==> src/rtl/osc_freq_monitor.sv <==
// Oscillator frequency monitor: counts MEAS_IN rising edges over back-to-back CLK windows and flags out-of-range or lost oscillators.
// Optional macro OSC_FREQ_MONITOR_STICKY_LOSS_EN makes CLK_LOSS sticky until LOSS_CLR or RESET.
module osc_freq_monitor #(
  parameter int GATE_CYCLES  = 50000,
  parameter int CNT_W        = 16,
  parameter int MIN_COUNT    = 45,
  parameter int MAX_COUNT    = 55,
  parameter int LOSS_WINDOWS = 2
) (
  input  logic             CLK,
  input  logic             RESET,
  input  logic             ENABLE,
  input  logic             MEAS_IN,
  input  logic             LOSS_CLR,
  output logic [CNT_W-1:0] FREQ_COUNT,
  output logic             FREQ_VALID,
  output logic             CLK_OOR,
  output logic             CLK_LOSS,
  output logic             BUSY,
  output logic [1:0]       fsm_state
);

  localparam int GATE_W = (GATE_CYCLES > 1) ? $clog2(GATE_CYCLES) : 1;
  localparam int LOSS_W = $clog2(LOSS_WINDOWS + 1);
  localparam logic [GATE_W-1:0] GATE_LAST = GATE_W'(GATE_CYCLES - 1);
  localparam logic [CNT_W-1:0]  CNT_MAX   = '1;
  localparam logic [CNT_W-1:0]  MIN_C     = CNT_W'(MIN_COUNT);
  localparam logic [CNT_W-1:0]  MAX_C     = CNT_W'(MAX_COUNT);
  localparam logic [LOSS_W-1:0] LOSS_TGT  = LOSS_W'(LOSS_WINDOWS);

  typedef enum logic [1:0] {
    IDLE    = 2'd0,
    FLUSH   = 2'd1,
    MEASURE = 2'd2
  } state_t;

  state_t state, state_next;

  logic              sync1, sync2, prev;
  logic              edge_hit;
  logic              flush_cnt, flush_next;
  logic [GATE_W-1:0] gate_cnt, gate_next;
  logic [CNT_W-1:0]  edge_cnt, edge_cnt_next;
  logic [CNT_W-1:0]  win_count;
  logic              terminal;
  logic [LOSS_W-1:0] low_run, low_run_next;
  logic              loss_set;

  // MEAS_IN is asynchronous: two flops for metastability, a third for edge detection.
  always_ff @(posedge CLK or posedge RESET) begin
    if (RESET) begin
      sync1 <= 1'b0;
      sync2 <= 1'b0;
      prev  <= 1'b0;
    end else begin
      sync1 <= MEAS_IN;
      sync2 <= sync1;
      prev  <= sync2;
    end
  end

  assign edge_hit = sync2 & ~prev;

  // Saturating count including this cycle's edge; never wraps.
  assign win_count = (edge_hit && (edge_cnt != CNT_MAX)) ? edge_cnt + 1'b1 : edge_cnt;

  always_ff @(posedge CLK or posedge RESET) begin
    if (RESET) begin
      state     <= IDLE;
      flush_cnt <= 1'b0;
      gate_cnt  <= '0;
      edge_cnt  <= '0;
    end else begin
      state     <= state_next;
      flush_cnt <= flush_next;
      gate_cnt  <= gate_next;
      edge_cnt  <= edge_cnt_next;
    end
  end

  always_comb begin
    state_next    = state;
    flush_next    = 1'b0;
    gate_next     = '0;
    edge_cnt_next = '0;
    terminal      = 1'b0;
    case (state)
      IDLE: begin
        if (ENABLE) state_next = FLUSH;
      end
      FLUSH: begin
        if (!ENABLE)        state_next = IDLE;
        else if (flush_cnt) state_next = MEASURE;
        else                flush_next = 1'b1;
      end
      MEASURE: begin
        // Terminal cycle restarts the window in place so windows run back to back.
        if (!ENABLE) begin
          state_next = IDLE;
        end else if (gate_cnt == GATE_LAST) begin
          terminal = 1'b1;
        end else begin
          gate_next     = gate_cnt + 1'b1;
          edge_cnt_next = win_count;
        end
      end
      default: state_next = IDLE;
    endcase
  end

  always_comb begin
    low_run_next = '0;
    if (win_count < MIN_C) begin
      low_run_next = (low_run == LOSS_TGT) ? low_run : low_run + 1'b1;
    end
  end

  assign loss_set = (low_run_next == LOSS_TGT);

  always_ff @(posedge CLK or posedge RESET) begin
    if (RESET) begin
      FREQ_COUNT <= '0;
      FREQ_VALID <= 1'b0;
      CLK_OOR    <= 1'b0;
      low_run    <= '0;
    end else begin
      FREQ_VALID <= terminal;
      if (terminal) begin
        FREQ_COUNT <= win_count;
        CLK_OOR    <= (win_count < MIN_C) || (win_count > MAX_C);
        low_run    <= low_run_next;
      end
    end
  end

`ifdef OSC_FREQ_MONITOR_STICKY_LOSS_EN
  // A window end that sets loss takes priority over a simultaneous clear.
  always_ff @(posedge CLK or posedge RESET) begin
    if (RESET) begin
      CLK_LOSS <= 1'b0;
    end else if (terminal && loss_set) begin
      CLK_LOSS <= 1'b1;
    end else if (LOSS_CLR) begin
      CLK_LOSS <= 1'b0;
    end
  end
`else
  logic loss_clr_unused;
  assign loss_clr_unused = LOSS_CLR;

  always_ff @(posedge CLK or posedge RESET) begin
    if (RESET) begin
      CLK_LOSS <= 1'b0;
    end else if (terminal) begin
      CLK_LOSS <= loss_set;
    end
  end
`endif

  assign BUSY      = (state != IDLE);
  assign fsm_state = state;

endmodule

==> config.mk <==
export PLATFORM = asap7
export DESIGN_NAME = osc_freq_monitor
export DESIGN_NICKNAME = d
export VERILOG_FILES = /design/src/rtl/osc_freq_monitor.sv
export SDC_FILE = /design/constraint.sdc
export NUM_CORES = 1
export LEC_CHECK = 0
export BUFFER_PORTS_ARGS = -buffer_cell BUFx4_ASAP7_75t_R
export CORE_AREA = 1 1 12.3 12.5
export CORNER = TC
export DETAILED_ROUTE_END_ITERATION = 12
export DIE_AREA = 0 0 13.3 13.5
export MAX_ROUTING_LAYER = M5
export PLACE_DENSITY = 0.64
export REMOVE_ABC_BUFFERS = 1
export SLEW_MARGIN = 0
export SYNTH_ARGS = -nofsm -noshare
export SYNTH_HDL_FRONTEND = slang
export SYNTH_SLANG_ARGS = --single-unit
==> constraint.sdc <==
# times in ps, capacitances in fF
create_clock -name CLK -period 370 [get_ports CLK]
set_clock_uncertainty 15 [all_clocks]
set_input_delay 37 -clock CLK [delete_from_list [all_inputs] [get_ports CLK]]
set_output_delay 37 -clock CLK [all_outputs]
set_load 2 [all_outputs]
==> run summary, run 1 <==
Outcome -> finished, final reports clean
Sequential element share of the synthesized area -> 50.8%
Crit. End Element -> register
Tot Pwr -> 274 uW
Post-Syn Instances -> 292
Worst-skew pair later-pin latency -> 63 ps
CTS tree -> done
Syn_area_per_cell -> 0.148 um^2
Fraction of layout cells with a size suffix above 1 -> 32.5%
Yosys warns -> 1
Max Cap Viol -> 0
Final slew viol count -> 0
Finished Core Util -> 43.1%
CTS sink cnt -> 58
Most frequent cells in the layout -> 58 x DFFASRHQNx1, 58 x TIEHIx1, 37 x INVx1
Startpoint Class -> register
Total I/O pin count -> 27
First-pass GRT wire length -> 1290 um
Path type of the worst setup path -> reg2reg
TritonRoute pass-1 iters -> 3
Post-CTS sizing -> 0
Tot GR Track Use -> 7.39%
Total Wirelength -> 793 um
Seq cells post-synth -> 58
Largest net degree at the start of global routing -> 59
CP max FO -> 5
Fin crit share -> 98.4%
Crit path DAT -> 392 ps
Total CTS buffers -> 9
Core area -> 127 um^2
P&R area growth vs syn -> 26.7%
Rel. slew slack -> 45.1%
Routed Antenna Nets -> 0
I/O Buffers -> 25
Final setup violation count -> 0
Synthesized area -> 43.3 um^2
Die Y -> 13.5 um
ANT cells -> 0
Total grt overflow -> 0
Top_reg_cell synth -> DFFASRHQNx1
Leakage -> 0.0451 uW
Async S/R FF share, synth -> 100%
Initial DRC Count -> 77
Die area -> 180 um^2
Die X-Extent -> 13.3 um
Max frequency -> 2750 MHz
DR vias -> 2946
CTS Buffer Depth -> 2
RePlAce Congestion -> 0.585
Number of global-route vias before repair -> 2816
H-tree depth -> 3
Peak VDD IR -> 3.79 mV
Post-DP HPWL -> 585 um
Nets@finish -> 415
Hold WC Path Type -> in2async
Row cnt -> 42
Data required time at the worst endpoint -> 398 ps
Final hold violation count -> 0
Vias per cell -> 5.90
Power Dens Cells -> 4990 nW/um^2
Initial Utilization -> 34.0%
Min cycle time layout -> 364 ps
Root buf cell -> BUFx4
RSZ-0062 raised after global routing -> yes
Worst-path clk slew -> 21 ps
DRC -> 0
Least-Margin Pin Slew -> 176 ps
WL per Instance -> 1.59 um
Synth unique cells -> 31
-- worst max-delay path, cell delays in order, from the launching register on --
cell and delay [ps]:
DFFASRHQNx1 64, OR4x1 54, OR5x1 59, OR4x1 42, AOI221x1 19, AND4x1 36, AND3x1 28, AO32x1 26
-- cell usage after synthesis, types with 3 or more instances --
| cell type | n | share of area [%] |
|---|---|---|
| OA211x2 | 4 | 1.1 |
| XNOR2x2 | 6 | 2.2 |
| OAI21x1 | 5 | 1.3 |
| NAND2x1 | 18 | 3.6 |
| NOR2x1 | 10 | 2.0 |
| AOI21x1 | 3 | 0.81 |
| AO21x1 | 22 | 4.4 |
| AND4x1 | 8 | 1.9 |
| AND3x1 | 30 | 6.1 |
| XOR2x2 | 7 | 2.6 |
| OR2x2 | 8 | 1.6 |
| INVx1 | 38 | 3.8 |
| OR5x1 | 5 | 1.3 |
| AND2x2 | 20 | 4.0 |
| DFFASRHQNx1 | 58 | 51 |
| OR3x1 | 10 | 2.0 |
| BUFx2 | 10 | 1.7 |
| OA21x2 | 9 | 2.1 |
| OR4x1 | 9 | 2.1 |
-- power by group --
part	switching (uW)	internal [uW]	total (uW)	leakage, uW
combinational	12.0	5.05	17.1	0.0345
sequential	1.24	105	106	0.00836
clock	69.6	80.9	151	0.00225
total	82.9	191	274	0.0451
-- registers in the layout (all words and copies together), names as in the netlist --
register,flops
FREQ_COUNT,16
edge_cnt,16
gate_cnt,16
fsm_state,2
low_run,2
CLK_OOR,1
FREQ_VALID,1
flush_cnt,1
prev,1
sync1,1
sync2,1
-- worst paths after layout --
path                             startpoint    endpoint  slack [ps]  cells after the start
worst min register to register        sync1       sync2          32                      1
worst max register to register  edge_cnt[0]  low_run[1]           6                      7
max in group asynchronous             RESET  low_run[1]         281                      3
worst min-delay path                  RESET   flush_cnt          16                      3
min in group CLK                    MEAS_IN       sync1          18                      4
worst max-delay path            edge_cnt[0]  low_run[1]           6                      7
-- area by class of cell --
| class | count | area (um^2) |
|---|---|---|
| fill | 654 | 72.5 |
| tie | 58 | 2.54 |
| multi-input combinational | 185 | 18.9 |
| clock buffer | 13 | 1.57 |
| clock inverter | 3 | 0.233 |
| timing repair buffer | 60 | 5.53 |
| sequential | 58 | 22.0 |
| tap | 84 | 2.45 |
| inverter | 38 | 1.68 |
-- stage by stage --
step                      setup TNS [ps]  worst slack (ps)  cell area, um^2  std cells  hold WS [ps]
final                                  0              5.87             54.9        499          15.8
after global routing               -2.53             -2.53             54.9        499          12.0
after CTS                              0              6.58             54.7        497          1.29
after detailed placement               0              9.95             52.5        476          34.6
after global placement                 0              14.9             52.5        476          34.5
after floorplan                    -8.97             -8.97             45.1        339          11.6
-- metal layers --
layer | share of wire, % | track usage (%) | routed length [um] | up-vias
M4 | 6.2 | 2.58 | 49 | 22
M3 | 51 | 11.6 | 406 | 83
M5 | 1.4 | 1.28 | 11 | 0
M2 | 41 | 12.2 | 325 | 1682
M7 | 0 | - | 0 | -
M1 | - | - | - | 1159
M6 | 0 | - | 0 | 0
-- logic make-up after synthesis --
| group | share of synthesized area (%) |
|---|---|
| and+or+nand+nor | 26.4 |
| DFF | 50.8 |
| AOI/OAI and AO/OA | 12.0 |
| buffers and inverters | 5.52 |
| xor gates and xnor gates | 5.22 |
| other | 0.101 |
-- repair_timing --
item / 4_1_cts / 5_1_grt
hold buffers: 5 / 1
setup buffers: 0 / 1
setup endpoints to repair: 0 / 1
endpoints found under the hold margin: 3 / 1
Power figures use the tool's default switching activity.
==> run 2: changes to the inputs <==
--- a/config.mk
+++ b/config.mk
@@ -12,6 +12,7 @@
 export DIE_AREA = 0 0 13.3 13.5
 export MAX_ROUTING_LAYER = M5
 export PLACE_DENSITY = 0.64
+export RECOVER_POWER = 100
 export REMOVE_ABC_BUFFERS = 1
 export SLEW_MARGIN = 0
 export SYNTH_ARGS = -nofsm -noshare
==> run 2 against run 1 <==
  * Die area unchanged
  * First-iteration DRC count did not move
  * Final area fell by 0.27%
  * Sequential power hardly changed
  * Clock-buffer cell count unchanged
  * Worst setup slack gained 0.088 ps
  * Sequential cell count is the same
  * Combinational power about the same
  * Critical path type unchanged
  * Critical endpoint unchanged
==> run summary, run 2 (same netlist as run 1, synthesis figures left out) <==
Max frequency -> 2750 MHz (about the same)
Worst-path clk slew -> 21 ps (about the same)
Biggest regs -> FREQ_COUNT: 16 flops, edge_cnt: 16 flops, gate_cnt: 16 flops
P&R area growth vs syn -> 26.4%
Post-CTS sizing -> 0 (unchanged)
Path type of the worst setup path -> reg2reg
Psw -> 82.9 uW (about the same)
ANT cells -> 0 (unchanged)
Die X-Extent -> 13.3 um (unchanged)
Largest net degree at the start of global routing -> 59 (unchanged)
Leakage -> 0.0447 uW (-0.80%)
RSZ-0062 raised after global routing -> yes
Worst Hold End -> sync1
RePlAce Congestion -> 0.585 (unchanged)
Placed cells -> 476 (unchanged)
Row cnt -> 42 (unchanged)
Tot GR Track Use -> 7.39% (unchanged)
Final setup violation count -> 0 (unchanged)
Worst r2r src -> edge_cnt[0]
Least-Margin Pin Slew -> 254 ps (+78.4 ps)
Core area -> 127 um^2 (unchanged)
Most frequent cells in the layout -> 58 x DFFASRHQNx1, 58 x TIEHIx1, 38 x INVx1
FF-to-FF setup slack -> 6 ps (about the same)
Pint -> 191 uW (about the same)
Die Y -> 13.5 um (unchanged)
CTS Buffer Depth -> 2 (unchanged)
Fraction of layout cells with a size suffix above 1 -> 32.0% (-0.48 points)
Hold WC Path Type -> in2reg
H-tree depth -> 3 (unchanged)
Total I/O pin count -> 27 (unchanged)
First-pass GRT wire length -> 1290 um (unchanged)
Worst-skew pair later-pin latency -> 63 ps (about the same)
Setup WS pre-CTS -> 9.95 ps (unchanged)
Logic pwr share -> 6.2% (about the same)
CP max FO -> 5 (unchanged)
Seq pwr share -> 38.8% (about the same)
Total Wirelength -> 796 um (+0.38%)
Rel. slew slack -> 20.6% (-25 points)
CTS tree -> done
Fin crit share -> 98.4% (about the same)
Startpoint Class -> register
Clock Power Share -> 55.0% (about the same)
Crit. End Element -> register
Routed Antenna Nets -> 0 (unchanged)
Hold Crit Start -> MEAS_IN
Setup TNS -> 0 ps (unchanged)
Setup WS post-layout -> 5.96 ps (+0.0876 ps)
Initial DRC Count -> 77 (unchanged)
Final slew viol count -> 0 (unchanged)
Total grt overflow -> 0 (unchanged)
Data required time at the worst endpoint -> 398 ps (about the same)
Reg-to-reg endpoint -> low_run[1]
Reg2Reg Depth -> 7 (unchanged)
Vias per cell -> 5.94 (+0.68%)
I/O Buffers -> 25 (unchanged)
Max Cap Viol -> 0 (unchanged)
Initial Utilization -> 34.0% (unchanged)
Min cycle time layout -> 364 ps (-0.0876 ps)
WL per Instance -> 1.60 um (+0.38%)
Total CTS buffers -> 9 (unchanged)
Final hold violation count -> 0 (unchanged)
Number of global-route vias before repair -> 2816 (unchanged)
Fin cells -> 499 (unchanged)
Power Dens Cells -> 5010 nW/um^2 (+0.24%)
Crit path DAT -> 392 ps (about the same)
Peak VDD IR -> 3.80 mV (+0.31%)
Die area -> 180 um^2 (unchanged)
Hold Crit Depth -> 4
Root buf cell -> BUFx4
Nets@finish -> 415 (unchanged)
Outcome -> finished, final reports clean
DRC -> 0 (unchanged)
DR vias -> 2966 (+0.68%)
Post-DP HPWL -> 585 um (unchanged)
CTS sink cnt -> 58 (unchanged)
TritonRoute pass-1 iters -> 3 (unchanged)
Sw Ratio -> 30.3% (about the same)
Critical Path Start -> edge_cnt[0]
Finished Core Util -> 43.0% (-0.11 points)
## run 2: cell count changes in the layout (fill, tap and decap cells not counted)
cell and delta:
INVx1 +1, NOR2x1 +1, NOR2x2 -1, BUFx3 -5
INVx2 -1, BUFx2 +5
## run 2: area by class of cell
class	count	area (um^2)
multi-input cells	185	18.8
flip-flops and latches	58	22.0
well taps	84	2.45
tie cells	58	2.54
fillers	654	72.7
clock inverters	3	0.233
clock buffers	13	1.57
inverters	38	1.66
repair buffers	60	5.45
## run 2: power by group through the flow
stage	Clock [uW]	Sequential [uW]	Combinational, uW
after CTS	153	106	16.9
after floorplan	0	109	11.7
after detailed placement	0	110	16.0
after global placement	0	110	15.9
final	151	106	16.9
after global routing	159	106	18.2
## run 2: what timing repair did
action | in CTS | in global routing
hold endpoints to repair | 3 | 1
hold buffers | 5 | 1
setup endpoints to repair | 0 | 1
setup buffers | 0 | 1
## run 2: stage by stage
stage / power [uW] / hold slack (ps) / cell area [um^2]
floorplan: 121 / 11.6 / 45.1
global placement: 125 / 34.5 / 52.5
detailed placement: 126 / 34.6 / 52.5
CTS: 276 / 1.29 / 54.7
global route: 284 / 12.0 / 54.7
finish: 274 / 17.7 / 54.7
## run 2: worst max path at each step
stage,end,slack [ps],depth (start not counted)
global placement,low_run[1],15,7
finish,low_run[1],6,7
floorplan,gate_cnt[15],-9,7
global route,low_run[1],-3,7
detailed placement,low_run[1],10,7
CTS,low_run[1],7,7
## run 2: critical path, cell delays in order, from the launching register on
cell         delay, ps
DFFASRHQNx1         64
OR4x1               54
OR5x1               59
OR4x1               42
AOI221x1            19
AND4x1              36
AND3x1              28
AO32x1              26
## run 2: per-layer routing
layer	wire length, um	up-vias	part of all wire [%]	GRT usage [%]
M5	12	0	1.5	1.28
M1	-	1159	-	-
M3	407	83	51	11.6
M2	326	1702	41	12.2
M6	0	0	0	-
M7	0	-	0	-
M4	50	22	6.3	2.58
==> run 3: changes to the inputs <==
--- a/config.mk
+++ b/config.mk
@@ -5,9 +5,10 @@
 export SDC_FILE = /design/constraint.sdc
 export NUM_CORES = 1
 export LEC_CHECK = 0
-export BUFFER_PORTS_ARGS = -buffer_cell BUFx4_ASAP7_75t_R
+export BUFFER_PORTS_ARGS = -buffer_cell BUFx2_ASAP7_75t_R
 export CORE_AREA = 1 1 12.3 12.5
 export CORNER = TC
+export CTS_CLUSTER_SIZE = 40
 export DETAILED_ROUTE_END_ITERATION = 12
 export DIE_AREA = 0 0 13.3 13.5
 export MAX_ROUTING_LAYER = M5
==> constraint.sdc (replaced) <==
# times in ps, capacitances in fF
create_clock -name CLK -period 290 [get_ports CLK]
set_clock_uncertainty 15 [all_clocks]
set_input_delay 29 -clock CLK [delete_from_list [all_inputs] [get_ports CLK]]
set_output_delay 29 -clock CLK [all_outputs]
set_load 2 [all_outputs]
==> run 3 against run 2 <==
  * The run now ends with setup timing unresolved
  * Via count increased by 7.4%
  * Combinational power increased by 53%
  * Critical path depth unchanged
  * Hold slack got worse by 14 ps
  * Critical endpoint unchanged
  * Highest routed layer unchanged
==> run summary, run 3 (same netlist as run 1, synthesis figures left out) <==
RSZ-0062 raised after global routing -> yes
Die Y -> 13.5 um (unchanged)
CP max FO -> 5 (unchanged)
Final hold violation count -> 0 (unchanged)
Most frequent cells in the layout -> 69 x BUFx3, 58 x DFFASRHQNx1, 58 x TIEHIx1
FF-to-FF setup slack -> -70 ps (-76 ps)
Worst-skew pair later-pin latency -> 61 ps (-2 ps)
WL per Instance -> 1.53 um (-3.9%)
Reg2Reg Depth -> 7 (unchanged)
Vias per cell -> 5.74 (-3.4%)
Die X-Extent -> 13.3 um (unchanged)
RePlAce Congestion -> 0.612 (+4.6%)
Total I/O pin count -> 27 (unchanged)
CP Buf/Inv Count -> 0 (unchanged)
Top Usage Layer GRT -> M2
Largest net degree at the start of global routing -> 35 (-41%)
Die area -> 180 um^2 (unchanged)
Worst-path clk slew -> 20 ps (about the same)
Post-DP HPWL -> 619 um (+5.7%)
CP max stage delay -> 62 ps (-2 ps)
Data required time at the worst endpoint -> 317 ps (-81 ps)
Setup WS post-layout -> -69.8 ps (-75.7 ps)
Critical Path Slowest Stage Cell -> DFFASRHQNx1
Crit. End Element -> register
CTS Buffer Depth -> 2 (unchanged)
ANT cells -> 0 (unchanged)
Final slew viol count -> 0 (unchanged)
Nets@finish -> 472 (+14%)
I/O Buffers -> 25 (unchanged)
Total grt overflow -> 0 (unchanged)
DRC -> 0 (unchanged)
Startpoint Class -> register
Critical Path Start -> edge_cnt[3]
Total CTS buffers -> 9 (unchanged)
Peak VDD IR -> 4.01 mV (+5.5%)
M4 Use GR -> 2.29% (-0.29 points)
Tot GR Track Use -> 7.88% (+0.48 points)
Max Cap Viol -> 0 (unchanged)
Core area -> 127 um^2 (unchanged)
Final setup violation count -> 40 (+40)
CTS sink cnt -> 58 (unchanged)
Multi-input gate area -> 19.2 um^2 (+2.1%)
Fill count -> 641 (-2.0%)
Fin crit share -> 124% (+26 points)
Initial DRC Count -> 28 (-64%)
Min cycle time layout -> 360 ps (-4.25 ps)
Register area -> 22.0 um^2 (unchanged)
Biggest regs -> FREQ_COUNT: 16 flops, edge_cnt: 16 flops, gate_cnt: 16 flops
First-pass GRT wire length -> 1400 um (+8.6%)
P&R area growth vs syn -> 38.6%
M3 Usage GRT -> 12.4% (+0.71 points)
Rel. slew slack -> 35.7% (+15 points)
DR vias -> 3186 (+7.4%)
Path type of the worst setup path -> reg2reg
Hold WC Path Type -> in2reg
TritonRoute pass-1 iters -> 3 (unchanged)
Power Dens Cells -> 5900 nW/um^2 (+18%)
Delay-heaviest family, CP -> simple AND/OR/NAND/NOR gates
Reg-to-reg endpoint -> low_run[1]
Number of global-route vias before repair -> 3130 (+11%)
Most common cell type on the critical path -> OR4x1
Leakage -> 0.0558 uW (+25%)
Outcome -> finished with violations
Crit path DAT -> 387 ps (-5 ps)
Hold_ws -> 3.40 ps (-14.3 ps)
CTS tree -> done
Fraction of layout cells with a size suffix above 1 -> 42.0% (+10 points)
Grt M2 use -> 13.4% (+1.2 points)
Root buf cell -> BUFx4
Finished Core Util -> 47.1% (+4.2 points)
Row cnt -> 42 (unchanged)
Worst r2r src -> edge_cnt[3]
Commonest non-fill, non-tap cell in the layout -> BUFx3
Max frequency -> 2780 MHz (+1.2%)
Routed Antenna Nets -> 0 (unchanged)
Hold Crit Depth -> 4 (unchanged)
Total Wirelength -> 851 um (+6.9%)
Least-Margin Pin Slew -> 206 ps (-48.3 ps)
Initial Utilization -> 34.0% (unchanged)
Worst Hold End -> sync1
H-tree depth -> 3 (unchanged)
Cells along the critical path -> OR4x1, OR5x1, OR4x1, AOI221x1, AND4x1, AND3x1, AO32x1
Failing checks -> setup timing
Hold Crit Start -> MEAS_IN
-- run 3: cell types whose count changed in the layout (fill, tap and decap cells not counted), sizes merged --
| cell | change |
|---|---|
| BUF | +58 |
| INV | -2 |
-- run 3: how the worst max path moves through the flow --
stage	endpoint	slack [ps]	cells after the start
2_1_floorplan	gate_cnt[15]	-89	7
3_3_place_gp	gate_cnt[15]	-68	7
3_5_place_dp	gate_cnt[15]	-71	7
4_1_cts	low_run[1]	-66	7
5_1_grt	low_run[1]	-80	7
6_report	low_run[1]	-70	7
-- run 3: stage by stage --
step | area [um^2] | total power, uW | setup WS, ps | setup TNS [ps] | instances
final | 60.0 | 354 | -69.8 | -1149 | 555
after global routing | 60.0 | 366 | -80.2 | -1499 | 555
after CTS | 59.6 | 357 | -66.3 | -960 | 551
after detailed placement | 55.7 | 162 | -71.2 | -827 | 519
after global placement | 55.7 | 162 | -68.4 | -760 | 519
after floorplan | 45.1 | 155 | -89.0 | -2970 | 339
-- run 3: worst min-delay path: stages --
cell	delay (ps)
BUFx2	15
BUFx2	17
BUFx2	17
BUFx2	17
-- run 3: cell type report --
| class | count | share of cell area, % |
|---|---|---|
| Clock buffer | 14 | 2.87 |
| Inverter | 38 | 2.82 |
| Tie cell | 58 | 4.23 |
| Tap cell | 84 | 4.08 |
| Sequential cell | 58 | 36.6 |
| Clock inverter | 1 | 0.121 |
| Timing Repair Buffer | 117 | 17.2 |
| Multi-Input combinational cell | 185 | 32.0 |
-- run 3: repair_timing --
action | 4_1_cts | 5_1_grt
setup endpoints to repair | 39 | 41
hold endpoints to repair | 28 | 0
pin swaps | 14 | 25
hold buffers | 7 | 0
setup buffers | 11 | 6
resized for setup | 11 | 6
-- run 3: where the power goes --
part | leakage (uW) | switching, uW | total (uW) | internal (uW)
registers | 0.00836 | 0.967 | 135 | 134
logic | 0.0452 | 17.1 | 25.9 | 8.80
clock network | 0.00224 | 83.8 | 193 | 109
total | 0.0558 | 102 | 354 | 252
-- run 3: per-layer routing --
layer  wire, um  vias up
M7            0        -
M4           69       20
M1            -     1271
M3          433      130
M5           15        0
M6            0        0
M2          331     1765
